## config.mk

```make
export PLATFORM = ihp-sg13g2
export DESIGN_NAME = multi_mode_ff_bank_flat
export DESIGN_NICKNAME = d
export VERILOG_FILES = /design/src/rtl/ff_bank_pkg.sv /design/src/rtl/multi_mode_ff_bank_if.sv /design/src/rtl/multi_mode_ff_bank_ff_cell.sv /design/src/rtl/multi_mode_ff_bank.sv /design/src/flat_wrapper.sv
export SDC_FILE = /design/constraint.sdc
export NUM_CORES = 1
export LEC_CHECK = 0
export ABC_AREA = 1
export ABC_CLOCK_PERIOD_IN_PS = 1100
export BUFFER_PORTS_ARGS = -buffer_cell sg13g2_buf_2
export CAP_MARGIN = 15
export CORE_AREA = 20 20 112 115
export DETAILED_ROUTE_END_ITERATION = 7
export DIE_AREA = 0 0 132 135
export PLACE_DENSITY_LB_ADDON = 0.3
export SYNTH_ARGS = -nofsm -noshare
export SYNTH_HDL_FRONTEND = slang
export SYNTH_HIERARCHICAL = 1
export SYNTH_SLANG_ARGS = --single-unit
```

## constraint.sdc

```tcl
create_clock -name clk -period 1.1 [get_ports clk]
set_input_delay 0.22 -clock clk [delete_from_list [all_inputs] [get_ports clk]]
set_output_delay 0.22 -clock clk [all_outputs]
set_load 0.02 [all_outputs]
```

## src/rtl/ff_bank_pkg.sv

```systemverilog
// Shared types and the per-bit next-state rule for the multi-mode flip-flop bank.
package ff_bank_pkg;

   typedef enum logic [1:0] {
      MODE_SR = 2'b00,
      MODE_JK = 2'b01,
      MODE_D  = 2'b10,
      MODE_T  = 2'b11
   } mode_e;

   // SR-mode response to the forbidden S=R=1 input
   localparam int POL_HOLD = 0;
   localparam int POL_SET  = 1;
   localparam int POL_RST  = 2;
   localparam int POL_TGL  = 3;

   function automatic logic next_bit(input mode_e mode, input int policy,
                                     input logic a, input logic b, input logic q);
      logic nxt;
      // NOTE: nxt gets a default before the case so every path assigns it; no latch-like hold is implied.
      nxt = q;
      case (mode)
         MODE_SR: begin
            case ({a, b})
               2'b10: nxt = 1'b1;
               2'b01: nxt = 1'b0;
               2'b11: begin
                  case (policy)
                     POL_SET: nxt = 1'b1;
                     POL_RST: nxt = 1'b0;
                     POL_TGL: nxt = ~q;
                     default: nxt = q;
                  endcase
               end
               default: nxt = q;
            endcase
         end
         MODE_JK: begin
            case ({a, b})
               2'b10:   nxt = 1'b1;
               2'b01:   nxt = 1'b0;
               2'b11:   nxt = ~q;
               default: nxt = q;
            endcase
         end
         MODE_D:  nxt = a;
         MODE_T:  nxt = q ^ a;
         default: nxt = q;
      endcase
      return nxt;
   endfunction

endpackage

```

## src/rtl/multi_mode_ff_bank_if.sv

```systemverilog
// Control/data bundle of the flip-flop bank; the bank is the slave side.
interface multi_mode_ff_bank_if
   import ff_bank_pkg::*;
#(
   parameter int WIDTH = 8,
   parameter int CNT_W = 8
);
   logic             en;
   mode_e            mode;
   logic [WIDTH-1:0] a;
   logic [WIDTH-1:0] b;
   logic             illegal_clr;
   logic [WIDTH-1:0] q;
   logic [WIDTH-1:0] q_bar;
   logic [WIDTH-1:0] illegal_flags;
   logic [CNT_W-1:0] illegal_cnt;

   modport master (
      output en, mode, a, b, illegal_clr,
      input  q, q_bar, illegal_flags, illegal_cnt
   );

   modport slave (
      input  en, mode, a, b, illegal_clr,
      output q, q_bar, illegal_flags, illegal_cnt
   );
endinterface

```

## src/rtl/multi_mode_ff_bank_ff_cell.sv

```systemverilog
// One storage bit of the bank plus its sticky SR-illegal flag.
module ff_cell
   import ff_bank_pkg::*;
#(
   parameter logic RESET_BIT      = 1'b0,
   parameter int   SR_BOTH_POLICY = POL_HOLD
) (
   input  logic  clk,
   input  logic  rst_n,
   input  logic  en,
   input  mode_e mode,
   input  logic  a,
   input  logic  b,
   input  logic  illegal_clr,
   output logic  q,
   output logic  illegal_flag,
   output logic  illegal_hit
);

   assign illegal_hit = en && (mode == MODE_SR) && a && b;

   // NOTE: sequential state uses non-blocking assignments so all cells update from pre-edge values.
   always_ff @(posedge clk or negedge rst_n) begin
      if (!rst_n) begin
         q            <= RESET_BIT;
         illegal_flag <= 1'b0;
      end else begin
         if (en)
            q <= next_bit(mode, SR_BOTH_POLICY, a, b, q);
         // a new illegal event beats a simultaneous clear
         if (illegal_hit)
            illegal_flag <= 1'b1;
         else if (illegal_clr)
            illegal_flag <= 1'b0;
      end
   end

endmodule

```

## src/rtl/multi_mode_ff_bank.sv

```systemverilog
// Bank of WIDTH runtime-selectable SR/JK/D/T flip-flops with illegal-SR tracking.
module multi_mode_ff_bank
   import ff_bank_pkg::*;
#(
   parameter int               WIDTH          = 8,
   parameter logic [WIDTH-1:0] RESET_VAL      = '0,
   parameter int               SR_BOTH_POLICY = POL_HOLD,
   parameter int               CNT_W          = 8
) (
   input logic                clk,
   input logic                rst_n,
   multi_mode_ff_bank_if.slave bus
);

   localparam logic [CNT_W-1:0] CNT_MAX = '1;

   logic [WIDTH-1:0] q_r;
   logic [WIDTH-1:0] flags_r;
   logic [WIDTH-1:0] hit;
   logic [CNT_W-1:0] cnt_r;

   for (genvar i = 0; i < WIDTH; i++) begin : g_cell
      ff_cell #(
         .RESET_BIT      (RESET_VAL[i]),
         .SR_BOTH_POLICY (SR_BOTH_POLICY)
      ) u_cell (
         .clk          (clk),
         .rst_n        (rst_n),
         .en           (bus.en),
         .mode         (bus.mode),
         .a            (bus.a[i]),
         .b            (bus.b[i]),
         .illegal_clr  (bus.illegal_clr),
         .q            (q_r[i]),
         .illegal_flag (flags_r[i]),
         .illegal_hit  (hit[i])
      );
   end

   // One count per cycle with any illegal bit; clear restarts the count at this cycle's event.
   always_ff @(posedge clk or negedge rst_n) begin
      if (!rst_n)
         cnt_r <= '0;
      else if (|hit)
         cnt_r <= bus.illegal_clr ? CNT_W'(1)
                : (cnt_r == CNT_MAX) ? cnt_r
                : cnt_r + CNT_W'(1);
      else if (bus.illegal_clr)
         cnt_r <= '0;
   end

   assign bus.q             = q_r;
   assign bus.q_bar         = ~q_r;
   assign bus.illegal_flags = flags_r;
   assign bus.illegal_cnt   = cnt_r;

endmodule

```

## src/flat_wrapper.sv

```systemverilog
// flat-port wrapper written by rule: the top's interface ports become plain ports
module multi_mode_ff_bank_flat import ff_bank_pkg::*;
#(
   parameter int               WIDTH          = 8,
   parameter logic [WIDTH-1:0] RESET_VAL      = '0,
   parameter int               SR_BOTH_POLICY = POL_HOLD,
   parameter int               CNT_W          = 8
)
  (clk, rst_n, bus_en, bus_mode, bus_a, bus_b, bus_illegal_clr, bus_q, bus_q_bar, bus_illegal_flags, bus_illegal_cnt);
  multi_mode_ff_bank_if #(.WIDTH(WIDTH), .CNT_W(CNT_W)) bus_i ();
  input logic clk;
  input logic rst_n;
  input wire logic [$bits(bus_i.en)-1:0] bus_en;
  input wire logic [$bits(bus_i.mode)-1:0] bus_mode;
  input wire logic [$bits(bus_i.a)-1:0] bus_a;
  input wire logic [$bits(bus_i.b)-1:0] bus_b;
  input wire logic [$bits(bus_i.illegal_clr)-1:0] bus_illegal_clr;
  output wire logic [$bits(bus_i.q)-1:0] bus_q;
  output wire logic [$bits(bus_i.q_bar)-1:0] bus_q_bar;
  output wire logic [$bits(bus_i.illegal_flags)-1:0] bus_illegal_flags;
  output wire logic [$bits(bus_i.illegal_cnt)-1:0] bus_illegal_cnt;
  assign bus_i.en = bus_en;
  assign bus_i.mode = bus_mode;
  assign bus_i.a = bus_a;
  assign bus_i.b = bus_b;
  assign bus_i.illegal_clr = bus_illegal_clr;
  assign bus_q = bus_i.q;
  assign bus_q_bar = bus_i.q_bar;
  assign bus_illegal_flags = bus_i.illegal_flags;
  assign bus_illegal_cnt = bus_i.illegal_cnt;
  multi_mode_ff_bank #(.WIDTH(WIDTH), .RESET_VAL(RESET_VAL), .SR_BOTH_POLICY(SR_BOTH_POLICY), .CNT_W(CNT_W)) u_core (.clk(clk), .rst_n(rst_n), .bus(bus_i));
endmodule
```

==> parameters.txt, run 1 <==
Parameter                              Value

Setup path
  Startpoint of the most critical register-to-register path ... u_core/bus.illegal_cnt[2]
  Nature of the critical path endpoint ... flop
  Type of origin of the critical path ... input pin
  CP max FO ... 8
  Arrival time at the worst endpoint ... 1.14 ns
  Most used cell, CP ... nand2_2
  Endpoint of the lowest-slack register-to-register path ... u_core/bus.illegal_cnt[4]
  Number of cell instances on the worst register-to-register path ... 6
  Cell-by-cell trace of the critical path ... buf_16 -> buf_16 -> inv_4 -> nand2_2 -> nor2_2 -> nand3_1 -> inv_1 -> nor2_2 -> nand2_2 -> nor4_2 -> nand2_1 -> nand2_2 -> nand2_2 -> nand2_2
  Reg2reg setup slack ... 0.09 ns
  Critical path start-end classification ... in2reg
  Maximum single-stage delay on the critical path ... 0.16 ns
  Required time of the worst setup path ... 1.17 ns
  Cell type of the slowest stage on the worst timing path ... nor4_2

Drt
  Ratio of routed vias to standard cells ... 4.887
  WL Metal3 ... 2.736 mm
  Antenna viol nets, final ... 0
  Metal2 Routed Length ... 4.244 mm
  Via Count ... 1,862
  Length of the first detailed-routing pass in iterations ... 4
  Number of DRC markers in iteration 0 ... 99
  Per-cell routed wire length ... 18.42 µm
  Metal4 wirelength from detailed routing ... 36 µm
  DRC violations left ... 0
  Total Wirelength ... 7.017 mm

Synth
  Mapped Area ... 3324 µm²
  Post-synthesis instance total ... 259
  Synthesis Warnings ... 12
  Top cell type's share of synthesized area ... 35.37%
  Yosys reg bits ... 24
  Average size of a mapped cell ... 12.83 µm²
  Post-synth cell types ... 19
  Net Count, Synth ... 281
  Top cells by area, synth ... dfrbpq_1 (35%), nand2_2 (19%), nand2_1 (8.1%), a21oi_2 (7.0%), inv_1 (6.4%)
  Area leader, netlist ... dfrbpq_1
  Share of the yosys chip area belonging to registers ... 35.37%

Finish
  Diodes inserted ... 0
  Leading cell types in the layout, fill and taps excluded ... nand2_2 (66), buf_2 (55), buf_1 (54), inv_1 (39), nand2_1 (28)
  Most common cell after layout, fill and taps aside ... nand2_2
  Layout net count ... 405
  Fraction of final layout cells with drive strength greater than 1 ... 46.98%
  Layout-stage area growth over the synthesis result ... 36.84%

Floorplanning
  Standard-cell row count ... 24
  Total die area ... 17,820 µm²
  Initial core utilization ... 39.97%
  Core region area ... 8317 µm²
  Die extent in x ... 132 µm
  Number of placed I/O pins ... 54
  N_taps ... 0
  Die Span Y ... 135 µm

STA
  RSZ-0062 raised after global routing ... true
  Maximum clock frequency ... 0.9355 GHz
  Clock skew ... 0.005884 ns
  Minimum clock period ... 1.069 ns
  Share of the clock period used by the worst path ... 97.18%
  Final setup violating endpoints ... 0
  Total negative setup slack ... 0 ns
  Pins over their fanout limit ... 0
  Number of hold violations in the final report ... 0
  Final setup slack of the worst path ... 0.03106 ns
  Slew margin rel. ... 90.90%
  Transition time at the pin with the least slew margin ... 0.2283 ns
  Final Max Tran Viols ... 0

Place
  Half-perimeter wire length after detailed placement ... 5.938 mm
  Global placer's final weighted congestion ... 0.4951
  Count of port buffers added during placement ... 53
  Post-placement setup slack ... -0.1825 ns

Clock tree
  Root Buffer ... buf_4
  Maximum root-to-sink buffer count ... 2
  Number of H-tree levels ... 2
  Insertion delay of the later-clocked pin in the worst-skew pair ... 0.19 ns
  TritonCTS clock tree ... built
  Clk pin slew, worst setup/hold paths ... 0.05 ns
  Clock sink count ... 24
  Num CTS Buffers ... 5
  Number of buffers inserted for hold repair after clock tree synthesis ... 0

Global routing
  GR Layer Usage Metal3 ... 7.454%
  Routing usage on Metal2 ... 15.29%
  Number of antenna violations at the first check in global routing ... 0
  Layer with the highest usage ... Metal2
  Total routing resource utilization after global routing ... 5.400%
  Number of global-route vias before repair ... 1,909
  First-pass GRT wire length ... 11.25 mm
  Pin count of the biggest net entering global routing ... 9
  Fraction of Metal4 tracks used by global routing ... 0%
  Overflow after GRT ... 0

Status
  Result of the run ... complete, no violations

Run
  Max-Cap Viols ... 0

Power and ir drop
  Power after layout ... 2.184 mW
  Maximum resistive drop on vdd ... 0.004917 V
  Lkg Pwr ... 259.9 nW
  Power per standard cell area ... 480.2 nW/µm²

Hold path
  Worst hold path class ... in2async
## timing repair
item                                    CTS  global route
gates resized for setup                   0            18
setup buffers                             0             3
endpoints found under the hold margin     0             0
endpoints found under the setup margin    0             8
## cell families (layout without fill, tap and decap cells)
family | Yosys count | in the layout | share of synthesized area [%]
AO/OA/AOI/OAI | 34 | 34 | 12.01
buffers and inverters | 55 | 177 | 10.75
flip-flops | 24 | 24 | 35.37
AND/OR/NAND/NOR | 146 | 146 | 41.87
## Yosys cell counts
library cell   n
a21oi_2       16
or2_2          1
a21o_1         1
dfrbpq_1      24
nor3_2         1
nand4_1        9
nand2_1       37
nor2_2         8
nand3_1       16
inv_2          8
nand2_2       57
inv_4          8
nor2_1        12
inv_1         39
o21ai_1        9
a21oi_1        8
nand2b_1       3
or2_1          1
nor4_2         1
## layout make-up
cell class	instances	area (µm²)
inverters	55	364.7
fillers	520	3769
repair buffers	117	1105
clock buffers	5	72.58
flip-flops and latches	24	1176
multi-input cells	180	1831
## through the flow
stage,std cells,instance area (µm²),utilization [%],hold slack [ns]
2_1_floorplan,259,3324,-,0.3012
3_3_place_gp,373,4320,51.94,0.2801
3_5_place_dp,373,4320,51.94,0.2967
4_1_cts,378,4393,52.81,0.2273
5_1_grt,381,4549,54.69,0.2308
6_report,381,4549,54.69,0.2327
## worst max-delay path, delay by kind of cell
kind	cells	cell delay (ns)
simple gates	10	0.73
buf+inv	4	0.19
## power by group
group          total, mW  switching [mW]  internal (mW)
registers           1.30          0.0470           1.26
logic              0.537           0.306          0.231
clock network      0.345           0.177          0.168
## flip-flops by register name (all words and copies together), names as in the netlist
register and flops:
u_core/g_cell.u_cell/illegal_flag 8, u_core/bus.illegal_cnt 8, u_core/g_cell.u_cell/q 8
## how the worst max path moves through the flow
stage                      startpoint                   endpoint  slack, ns  depth (start not counted)
after CTS                 bus_mode[0]  u_core/bus.illegal_cnt[4]       0.01                         13
final                     bus_mode[0]  u_core/bus.illegal_cnt[4]       0.03                         14
after global placement    bus_mode[0]  u_core/bus.illegal_cnt[3]      -0.14                         13
after global routing      bus_mode[0]  u_core/bus.illegal_cnt[4]      -0.03                         14
after detailed placement  bus_mode[0]  u_core/bus.illegal_cnt[4]      -0.18                         13
after floorplan           bus_mode[0]  u_core/bus.illegal_cnt[1]       0.11                         10
## routing by layer
metal / vias up / share of wire, %
Metal1: 1072 / -
Metal2: 778 / 60
Metal3: 12 / 39
Metal4: 0 / 0.51
Metal5: - / 0
Power figures use the tool's default switching activity.
==> inputs of run 2 (changes only) <==
- ABC_AREA: 1 -> default
- CORE_AREA: 20 20 112 115 -> 20 20 107 110
- DIE_AREA: 0 0 132 135 -> 0 0 127 130
==> run 2 against run 1 <==
Effect of this change: sequential power rose by 3%; routed wire length decreased by 3.7%; first-iteration DRC count rose by 16%; setup slack gained 0.0099 ns; combinational power fell by 4.8%; worst hold slack got worse by 0.029 ns; clock skew fell by 0.0013 ns; global-route usage grew 0.20 points; critical endpoint is now u_core/bus.illegal_cnt[1].
==> parameters.txt, run 2 <==
Parameter                              Value

Synth
  Area leader, netlist ... dfrbpq_1
  Synthesis Warnings ... 12 (unchanged)
  Net Count, Synth ... 217 (-23%)
  Yosys reg bits ... 24 (unchanged)
  Top cells by area, synth ... dfrbpq_1 (39%), nand3b_1 (10%), nor4_2 (7.3%), nand2b_1 (4.8%), o21ai_1 (4.8%)
  Share of the yosys chip area belonging to registers ... 39.15% (+3.8 points)
  Mapped Area ... 3003 µm² (-9.7%)
  Post-synthesis instance total ... 195 (-25%)
  Most used DFF post-synth ... dfrbpq_1
  Top cell types by occurrence after synthesis ... dfrbpq_1 (24), nand3b_1 (24), inv_1 (17), nand2b_1 (16), o21ai_1 (16)
  Post-synth cell types ... 26 (+7)
  Average size of a mapped cell ... 15.40 µm² (+20%)
  Top cell type's share of synthesized area ... 39.15% (+3.8 points)

Global routing
  First-pass GRT wire length ... 10.76 mm (-4.4%)
  Total routing resource utilization after global routing ... 5.601% (+0.20 points)
  Number of global-route vias before repair ... 1,747 (-8.5%)
  Overflow after GRT ... 0 (unchanged)
  Number of antenna violations at the first check in global routing ... 0 (unchanged)
  Pin count of the biggest net entering global routing ... 9 (unchanged)

Drt
  Length of the first detailed-routing pass in iterations ... 4 (unchanged)
  Via Count ... 1,688 (-9.3%)
  DRC violations left ... 0 (unchanged)
  Metal4 wirelength from detailed routing ... 38 µm (+5.6%)
  Antenna viol nets, final ... 0 (unchanged)
  Total Wirelength ... 6.760 mm (-3.7%)
  Ratio of routed vias to standard cells ... 5.516 (+13%)
  Per-cell routed wire length ... 22.09 µm (+20%)
  Metal2 Routed Length ... 3.573 mm (-16%)
  WL Metal3 ... 3.148 mm (+15%)
  Number of DRC markers in iteration 0 ... 115 (+16%)

Clock tree
  Num CTS Buffers ... 5 (unchanged)
  Root Buffer ... buf_4
  TritonCTS clock tree ... built
  Number of buffers inserted for hold repair after clock tree synthesis ... 0 (unchanged)
  Clock sink count ... 24 (unchanged)
  Number of H-tree levels ... 2 (unchanged)
  Clk pin slew, worst setup/hold paths ... 0.04 ns (about the same)
  Maximum root-to-sink buffer count ... 2 (unchanged)
  Insertion delay of the later-clocked pin in the worst-skew pair ... 0.19 ns (about the same)

Floorplanning
  Initial core utilization ... 39.98% (about the same)
  Number of placed I/O pins ... 54 (unchanged)
  Standard-cell row count ... 23 (-4.2%)
  Core region area ... 7512 µm² (-9.7%)
  Total die area ... 16,510 µm² (-7.4%)
  Die extent in x ... 127 µm (-3.8%)
  Die Span Y ... 130 µm (-3.7%)
  N_taps ... 0 (unchanged)

STA
  Transition time at the pin with the least slew margin ... 0.2430 ns (+0.01473 ns)
  Slew margin rel. ... 90.31% (-0.59 points)
  Share of the clock period used by the worst path ... 96.27% (-0.90 points)
  Maximum clock frequency ... 0.9443 GHz (+0.94%)
  Final setup violating endpoints ... 0 (unchanged)
  Minimum clock period ... 1.059 ns (-0.009917 ns)
  Smallest hold slack ... 0.2042 ns (-0.02856 ns)
  Pins over their fanout limit ... 0 (unchanged)
  Total negative setup slack ... 0 ns (unchanged)
  Final setup slack of the worst path ... 0.04098 ns (+0.009917 ns)
  Clock skew ... 0.004546 ns (-0.001337 ns)
  Number of hold violations in the final report ... 0 (unchanged)
  Final Max Tran Viols ... 0 (unchanged)

Power and ir drop
  Fraction of power consumed by sequential logic ... 61.0% (+1.4 points)
  Internal power of the cells ... 1.677 mW (+1.4%)
  Clock network power share ... 15.9% (about the same)
  Lkg Pwr ... 235.1 nW (-9.5%)
  Comb power frac ... 23.2% (-1.4 points)
  Sw Share ... 23.94% (-0.33 points)
  Maximum resistive drop on vdd ... 0.009206 V (+87%)
  Net switching power ... 527.7 µW (-0.46%)
  Power per standard cell area ... 542.9 nW/µm² (+13%)
  Power after layout ... 2.205 mW (+0.93%)

Setup path
  Required time of the worst setup path ... 1.17 ns (about the same)
  Cell type of the slowest stage on the worst timing path ... nor4_2
  Cell-by-cell trace of the critical path ... buf_4 -> buf_8 -> nor4_2 -> nor4_2 -> buf_1 -> nand2_2 -> buf_2 -> a21oi_2 -> nor3_2
  Type of origin of the critical path ... input pin
  Crit-path leading delay family ... buffers and inverters
  Reg2reg setup slack ... 0.12 ns (+0.03 ns)
  Arrival time at the worst endpoint ... 1.13 ns (about the same)
  Number of buffers and inverters on the critical path ... 4 (unchanged)
  Worst setup path startpoint ... bus_mode[1]
  CP max FO ... 7 (-1)
  Number of cell instances on the worst register-to-register path ... 4 (-2)
  Endpoint of the lowest-slack register-to-register path ... u_core/bus.illegal_cnt[6]
  Most used cell, CP ... nor4_2
  Maximum single-stage delay on the critical path ... 0.22 ns (+0.06 ns)
  Critical path start-end classification ... in2reg
  Nature of the critical path endpoint ... flop
  Startpoint of the most critical register-to-register path ... u_core/bus.illegal_cnt[0]

Hold path
  Start point of the worst hold path ... bus_illegal_clr
  Worst hold path class ... in2reg
  Hold Path End ... u_core/bus.illegal_cnt[1]
  Instance count along the most critical hold path ... 2

Status
  Result of the run ... complete, no violations

Finish
  Final design instance area without fill ... 4061 µm² (-11%)
  Layout-stage area growth over the synthesis result ... 35.23%
  Area used by sequential logic in the layout ... 1176 µm² (unchanged)
  Layout net count ... 330 (-19%)
  Diodes inserted ... 0 (unchanged)
  Most common cell after layout, fill and taps aside ... buf_2
  Area of combinational cells with multiple inputs ... 1660 µm² (-9.3%)
  Fraction of final layout cells with drive strength greater than 1 ... 33.01% (-14 points)
  Fill cell instance count of the final layout ... 457 (-12%)
  Leading cell types in the layout, fill and taps excluded ... buf_2 (55), buf_1 (43), dfrbpq_1 (24), nand3b_1 (24), inv_1 (17)

Place
  Post-placement setup slack ... -0.1862 ns (-0.003717 ns)
  Instance area at placement ... 3888 µm² (-10%)
  Count of port buffers added during placement ... 53 (unchanged)
  Global placer's final weighted congestion ... 0.5301 (+7.1%)
  Half-perimeter wire length after detailed placement ... 5.505 mm (-7.3%)

Run
  Max-Cap Viols ... 0 (unchanged)
## run 2: cell count changes after synthesis, moves of 10 or more
cell,previous run,this run
nand2_2,57,9
nand3_1,16,1
and2_1,0,10
nand3b_1,0,24
a21oi_2,16,1
nand2b_1,3,16
nand2_1,37,2
inv_1,39,17
## run 2: cell type report
cell class / count / area share (%)
inverter: 25 / 4.424
timing repair buffer: 106 / 23.95
sequential: 24 / 28.95
clock buffer: 5 / 1.787
multi-input combinational: 146 / 40.88
## run 2: stage by stage
step                      cells  utilization, %
final                       306           54.06
after floorplan             195               -
after global placement      293           51.76
after detailed placement    293           51.76
after CTS                   298           52.73
after global routing        306           54.06
## run 2: kinds of logic after synthesis
logic type | share of synthesized area, %
simple gates | 42.60
compound gates | 11.18
buf+inv | 5.982
flops | 39.15
xor+xnor | 0.4834
mux | 0.6042
## run 2: worst max-delay path by stage
stage | to | cells past startpoint | slack [ns]
4_1_cts | u_core/bus.illegal_cnt[6] | 8 | 0.02
3_3_place_gp | u_core/bus.illegal_cnt[4] | 8 | -0.13
3_5_place_dp | u_core/bus.illegal_cnt[6] | 8 | -0.19
5_1_grt | u_core/bus.illegal_cnt[1] | 9 | -0.02
2_1_floorplan | u_core/bus.illegal_cnt[4] | 6 | 0.13
6_report | u_core/bus.illegal_cnt[1] | 9 | 0.04
## run 2: layer usage
metal	part of all wire, %	track usage, %	vias to the layer above
Metal2	53	13.36	754
Metal5	0	0	-
Metal3	47	9.443	6
Metal4	0.56	0	0
Metal1	-	-	928
## run 2: what timing repair did
action                     in CTS  in global routing
setup buffers                   0                  9
gates resized for setup         0                  7
setup endpoints to repair       0                  5
## run 2: power by group through the flow
| stage | sequential [mW] | combinational, mW | clock, mW |
|---|---|---|---|
| final | 1.34 | 0.511 | 0.350 |
| after global routing | 1.36 | 0.557 | 0.384 |
| after CTS | 1.34 | 0.504 | 0.355 |
| after detailed placement | 1.36 | 0.505 | 0 |
| after global placement | 1.36 | 0.493 | 0 |
| after floorplan | 1.39 | 0.194 | 0 |
==> inputs of run 3 (changes only) <==
- CORE_AREA: 20 20 107 110 -> 20 20 99 102
- DIE_AREA: 0 0 127 130 -> 0 0 119 122
==> run 3 against run 2 <==
Effect of this change: setup slack better by 0.0027 ns; worst hold slack worse by 0.0081 ns; via count is 0.71% lower; flip-flop and latch count stayed put; design area is 1.1% lower; largest cell class unchanged.
==> parameters.txt, run 3 (synthesis gave the netlist of run 2 again) <==
Parameter                              Value

Setup path
  Type of origin of the critical path ... input pin
  Startpoint of the most critical register-to-register path ... u_core/bus.illegal_cnt[1]
  Nature of the critical path endpoint ... flop
  CP max FO ... 8 (+1)
  Required time of the worst setup path ... 1.17 ns (about the same)
  Number of cell instances on the worst register-to-register path ... 4 (unchanged)
  Arrival time at the worst endpoint ... 1.13 ns (about the same)
  Worst setup path startpoint ... bus_en
  Critical path start-end classification ... in2reg

Finish
  Layout net count ... 325 (-1.5%)
  Area used by sequential logic in the layout ... 1178 µm² (+0.15%)
  Final core utilization ... 67.50% (+13 points)
  Final design instance area without fill ... 4017 µm² (-1.1%)
  Fill cell instance count of the final layout ... 320 (-30%)
  Leading cell types in the layout, fill and taps excluded ... buf_2 (53), buf_1 (42), nand3b_1 (24), dfrbpq_1 (23), inv_1 (17)
  Area of combinational cells with multiple inputs ... 1660 µm² (unchanged)
  Number of non-filler instances in the completed layout ... 301 (-1.6%)
  Fraction of final layout cells with drive strength greater than 1 ... 32.56% (-0.45 points)
  Most common cell after layout, fill and taps aside ... buf_2
  Layout-stage area growth over the synthesis result ... 33.78%
  Diodes inserted ... 0 (unchanged)

Hold path
  Instance count along the most critical hold path ... 2 (unchanged)
  Start point of the worst hold path ... bus_illegal_clr
  Worst hold path class ... in2reg

Floorplanning
  Standard-cell row count ... 20 (-13%)
  Core region area ... 5951 µm² (-21%)
  Die extent in x ... 119 µm (-6.3%)
  Total die area ... 14,520 µm² (-12%)
  Initial core utilization ... 50.46% (+10 points)
  Die Span Y ... 122 µm (-6.2%)
  N_taps ... 0 (unchanged)
  Number of placed I/O pins ... 54 (unchanged)

Clock tree
  Clk pin slew, worst setup/hold paths ... 0.04 ns (about the same)
  Insertion delay of the later-clocked pin in the worst-skew pair ... 0.19 ns (about the same)
  Clock sink count ... 24 (unchanged)
  Number of H-tree levels ... 2 (unchanged)
  Root Buffer ... buf_4
  TritonCTS clock tree ... built
  Num CTS Buffers ... 5 (unchanged)
  Maximum root-to-sink buffer count ... 2 (unchanged)

Status
  Result of the run ... complete, no violations

Run
  Max-Cap Viols ... 0 (unchanged)

Place
  Post-placement setup slack ... -0.1492 ns (+0.03699 ns)
  Count of port buffers added during placement ... 53 (unchanged)
  Number of cells after detailed placement ... 295 (+0.68%)
  Half-perimeter wire length after detailed placement ... 5.458 mm (-0.86%)
  Global placer's final weighted congestion ... 0.5413 (+2.1%)
  Instance area at placement ... 3923 µm² (+0.89%)

Drt
  Antenna viol nets, final ... 0 (unchanged)
  Length of the first detailed-routing pass in iterations ... 4 (unchanged)
  DRC violations left ... 0 (unchanged)
  Via Count ... 1,676 (-0.71%)
  Ratio of routed vias to standard cells ... 5.568 (+0.94%)
  Number of DRC markers in iteration 0 ... 74 (-36%)
  Per-cell routed wire length ... 21.79 µm (-1.3%)
  Total Wirelength ... 6.560 mm (-3.0%)

STA
  Share of the clock period used by the worst path ... 96.03% (-0.24 points)
  Final setup slack of the worst path ... 0.04363 ns (+0.002652 ns)
  Transition time at the pin with the least slew margin ... 0.2447 ns (+0.001714 ns)
  Final Max Tran Viols ... 0 (unchanged)
  Number of hold violations in the final report ... 0 (unchanged)
  Clock skew ... 0.001767 ns (-0.002779 ns)
  RSZ-0062 raised after global routing ... true
  Minimum clock period ... 1.056 ns (-0.002652 ns)
  Slew margin rel. ... 90.24% (about the same)
  Smallest hold slack ... 0.1961 ns (-0.008068 ns)
  Pins over their fanout limit ... 0 (unchanged)
  Final setup violating endpoints ... 0 (unchanged)
  Maximum clock frequency ... 0.9466 GHz (+0.25%)

Global routing
  Overflow after GRT ... 0 (unchanged)
  Total routing resource utilization after global routing ... 6.385% (+0.78 points)
  Number of global-route vias before repair ... 1,740 (-0.40%)
  Number of antenna violations at the first check in global routing ... 0 (unchanged)
  Pin count of the biggest net entering global routing ... 9 (unchanged)
  First-pass GRT wire length ... 10.48 mm (-2.6%)

Power and ir drop
  Power per standard cell area ... 545.1 nW/µm² (+0.41%)
  Lkg Pwr ... 141.0 nW (-40%)
  Maximum resistive drop on vdd ... 0.003644 V (-60%)
==> run 3: cell types whose count changed in the layout (fill, tap and decap cells not counted) <==
cell      before  now
buf_4          8    5
buf_2         55   53
buf_1         43   42
buf_8          5    6
dfrbpq_1      24   23
dfrbpq_2       0    1
==> run 3: final timing paths <==
kind                                                   endpoint  slack [ns]
setup / recovery                      u_core/bus.illegal_cnt[4]        0.04
hold / removal                        u_core/bus.illegal_cnt[1]        0.20
setup reg to reg                      u_core/bus.illegal_cnt[5]        0.06
hold reg to reg            u_core/g_cell[4].u_cell/illegal_flag        0.30
max in group asynchronous             u_core/g_cell[2].u_cell/q        0.55
min in group asynchronous             u_core/bus.illegal_cnt[2]        0.24
==> run 3: cell type report <==
class | count | share of cell area [%]
multi-input cells | 146 | 41.33
flip-flops and latches | 24 | 29.31
inverters | 25 | 4.472
repair buffers | 101 | 23.08
clock buffers | 5 | 1.807
==> run 3: layer usage <==
metal | wire length (µm) | GRT usage, %
Metal2 | 3480 | 15.77
Metal3 | 2960 | 10.37
Metal5 | 0 | 0
Metal4 | 119 | 0.2052
==> run 3: timing repair <==
item                                    in CTS  in global routing
endpoints found under the setup margin       0                  2
hold buffers                                 0                  0
resized for setup                            0                  3
setup buffers                                0                  1
==> run 3: critical path, stage by stage <==
cell,delay [ns]
buf_2,0.09
buf_8,0.10
inv_4,0.03
nor4_2,0.17
nor4_2,0.11
a221oi_1,0.23
xnor2_1,0.14
nor2_1,0.05
==> run 3: per-stage QoR <==
stage | total power, mW | TNS (ns)
after floorplan | 1.580 | 0
after global placement | 1.849 | -0.6456
after detailed placement | 1.858 | -0.9740
after CTS | 2.201 | 0
after global routing | 2.279 | -0.01259
final | 2.190 | 0
==> run 3: power by group <==
group | internal (mW) | switching, mW | total, mW
clock network | 0.168 | 0.180 | 0.348
registers | 1.27 | 0.0670 | 1.34
logic | 0.230 | 0.271 | 0.502
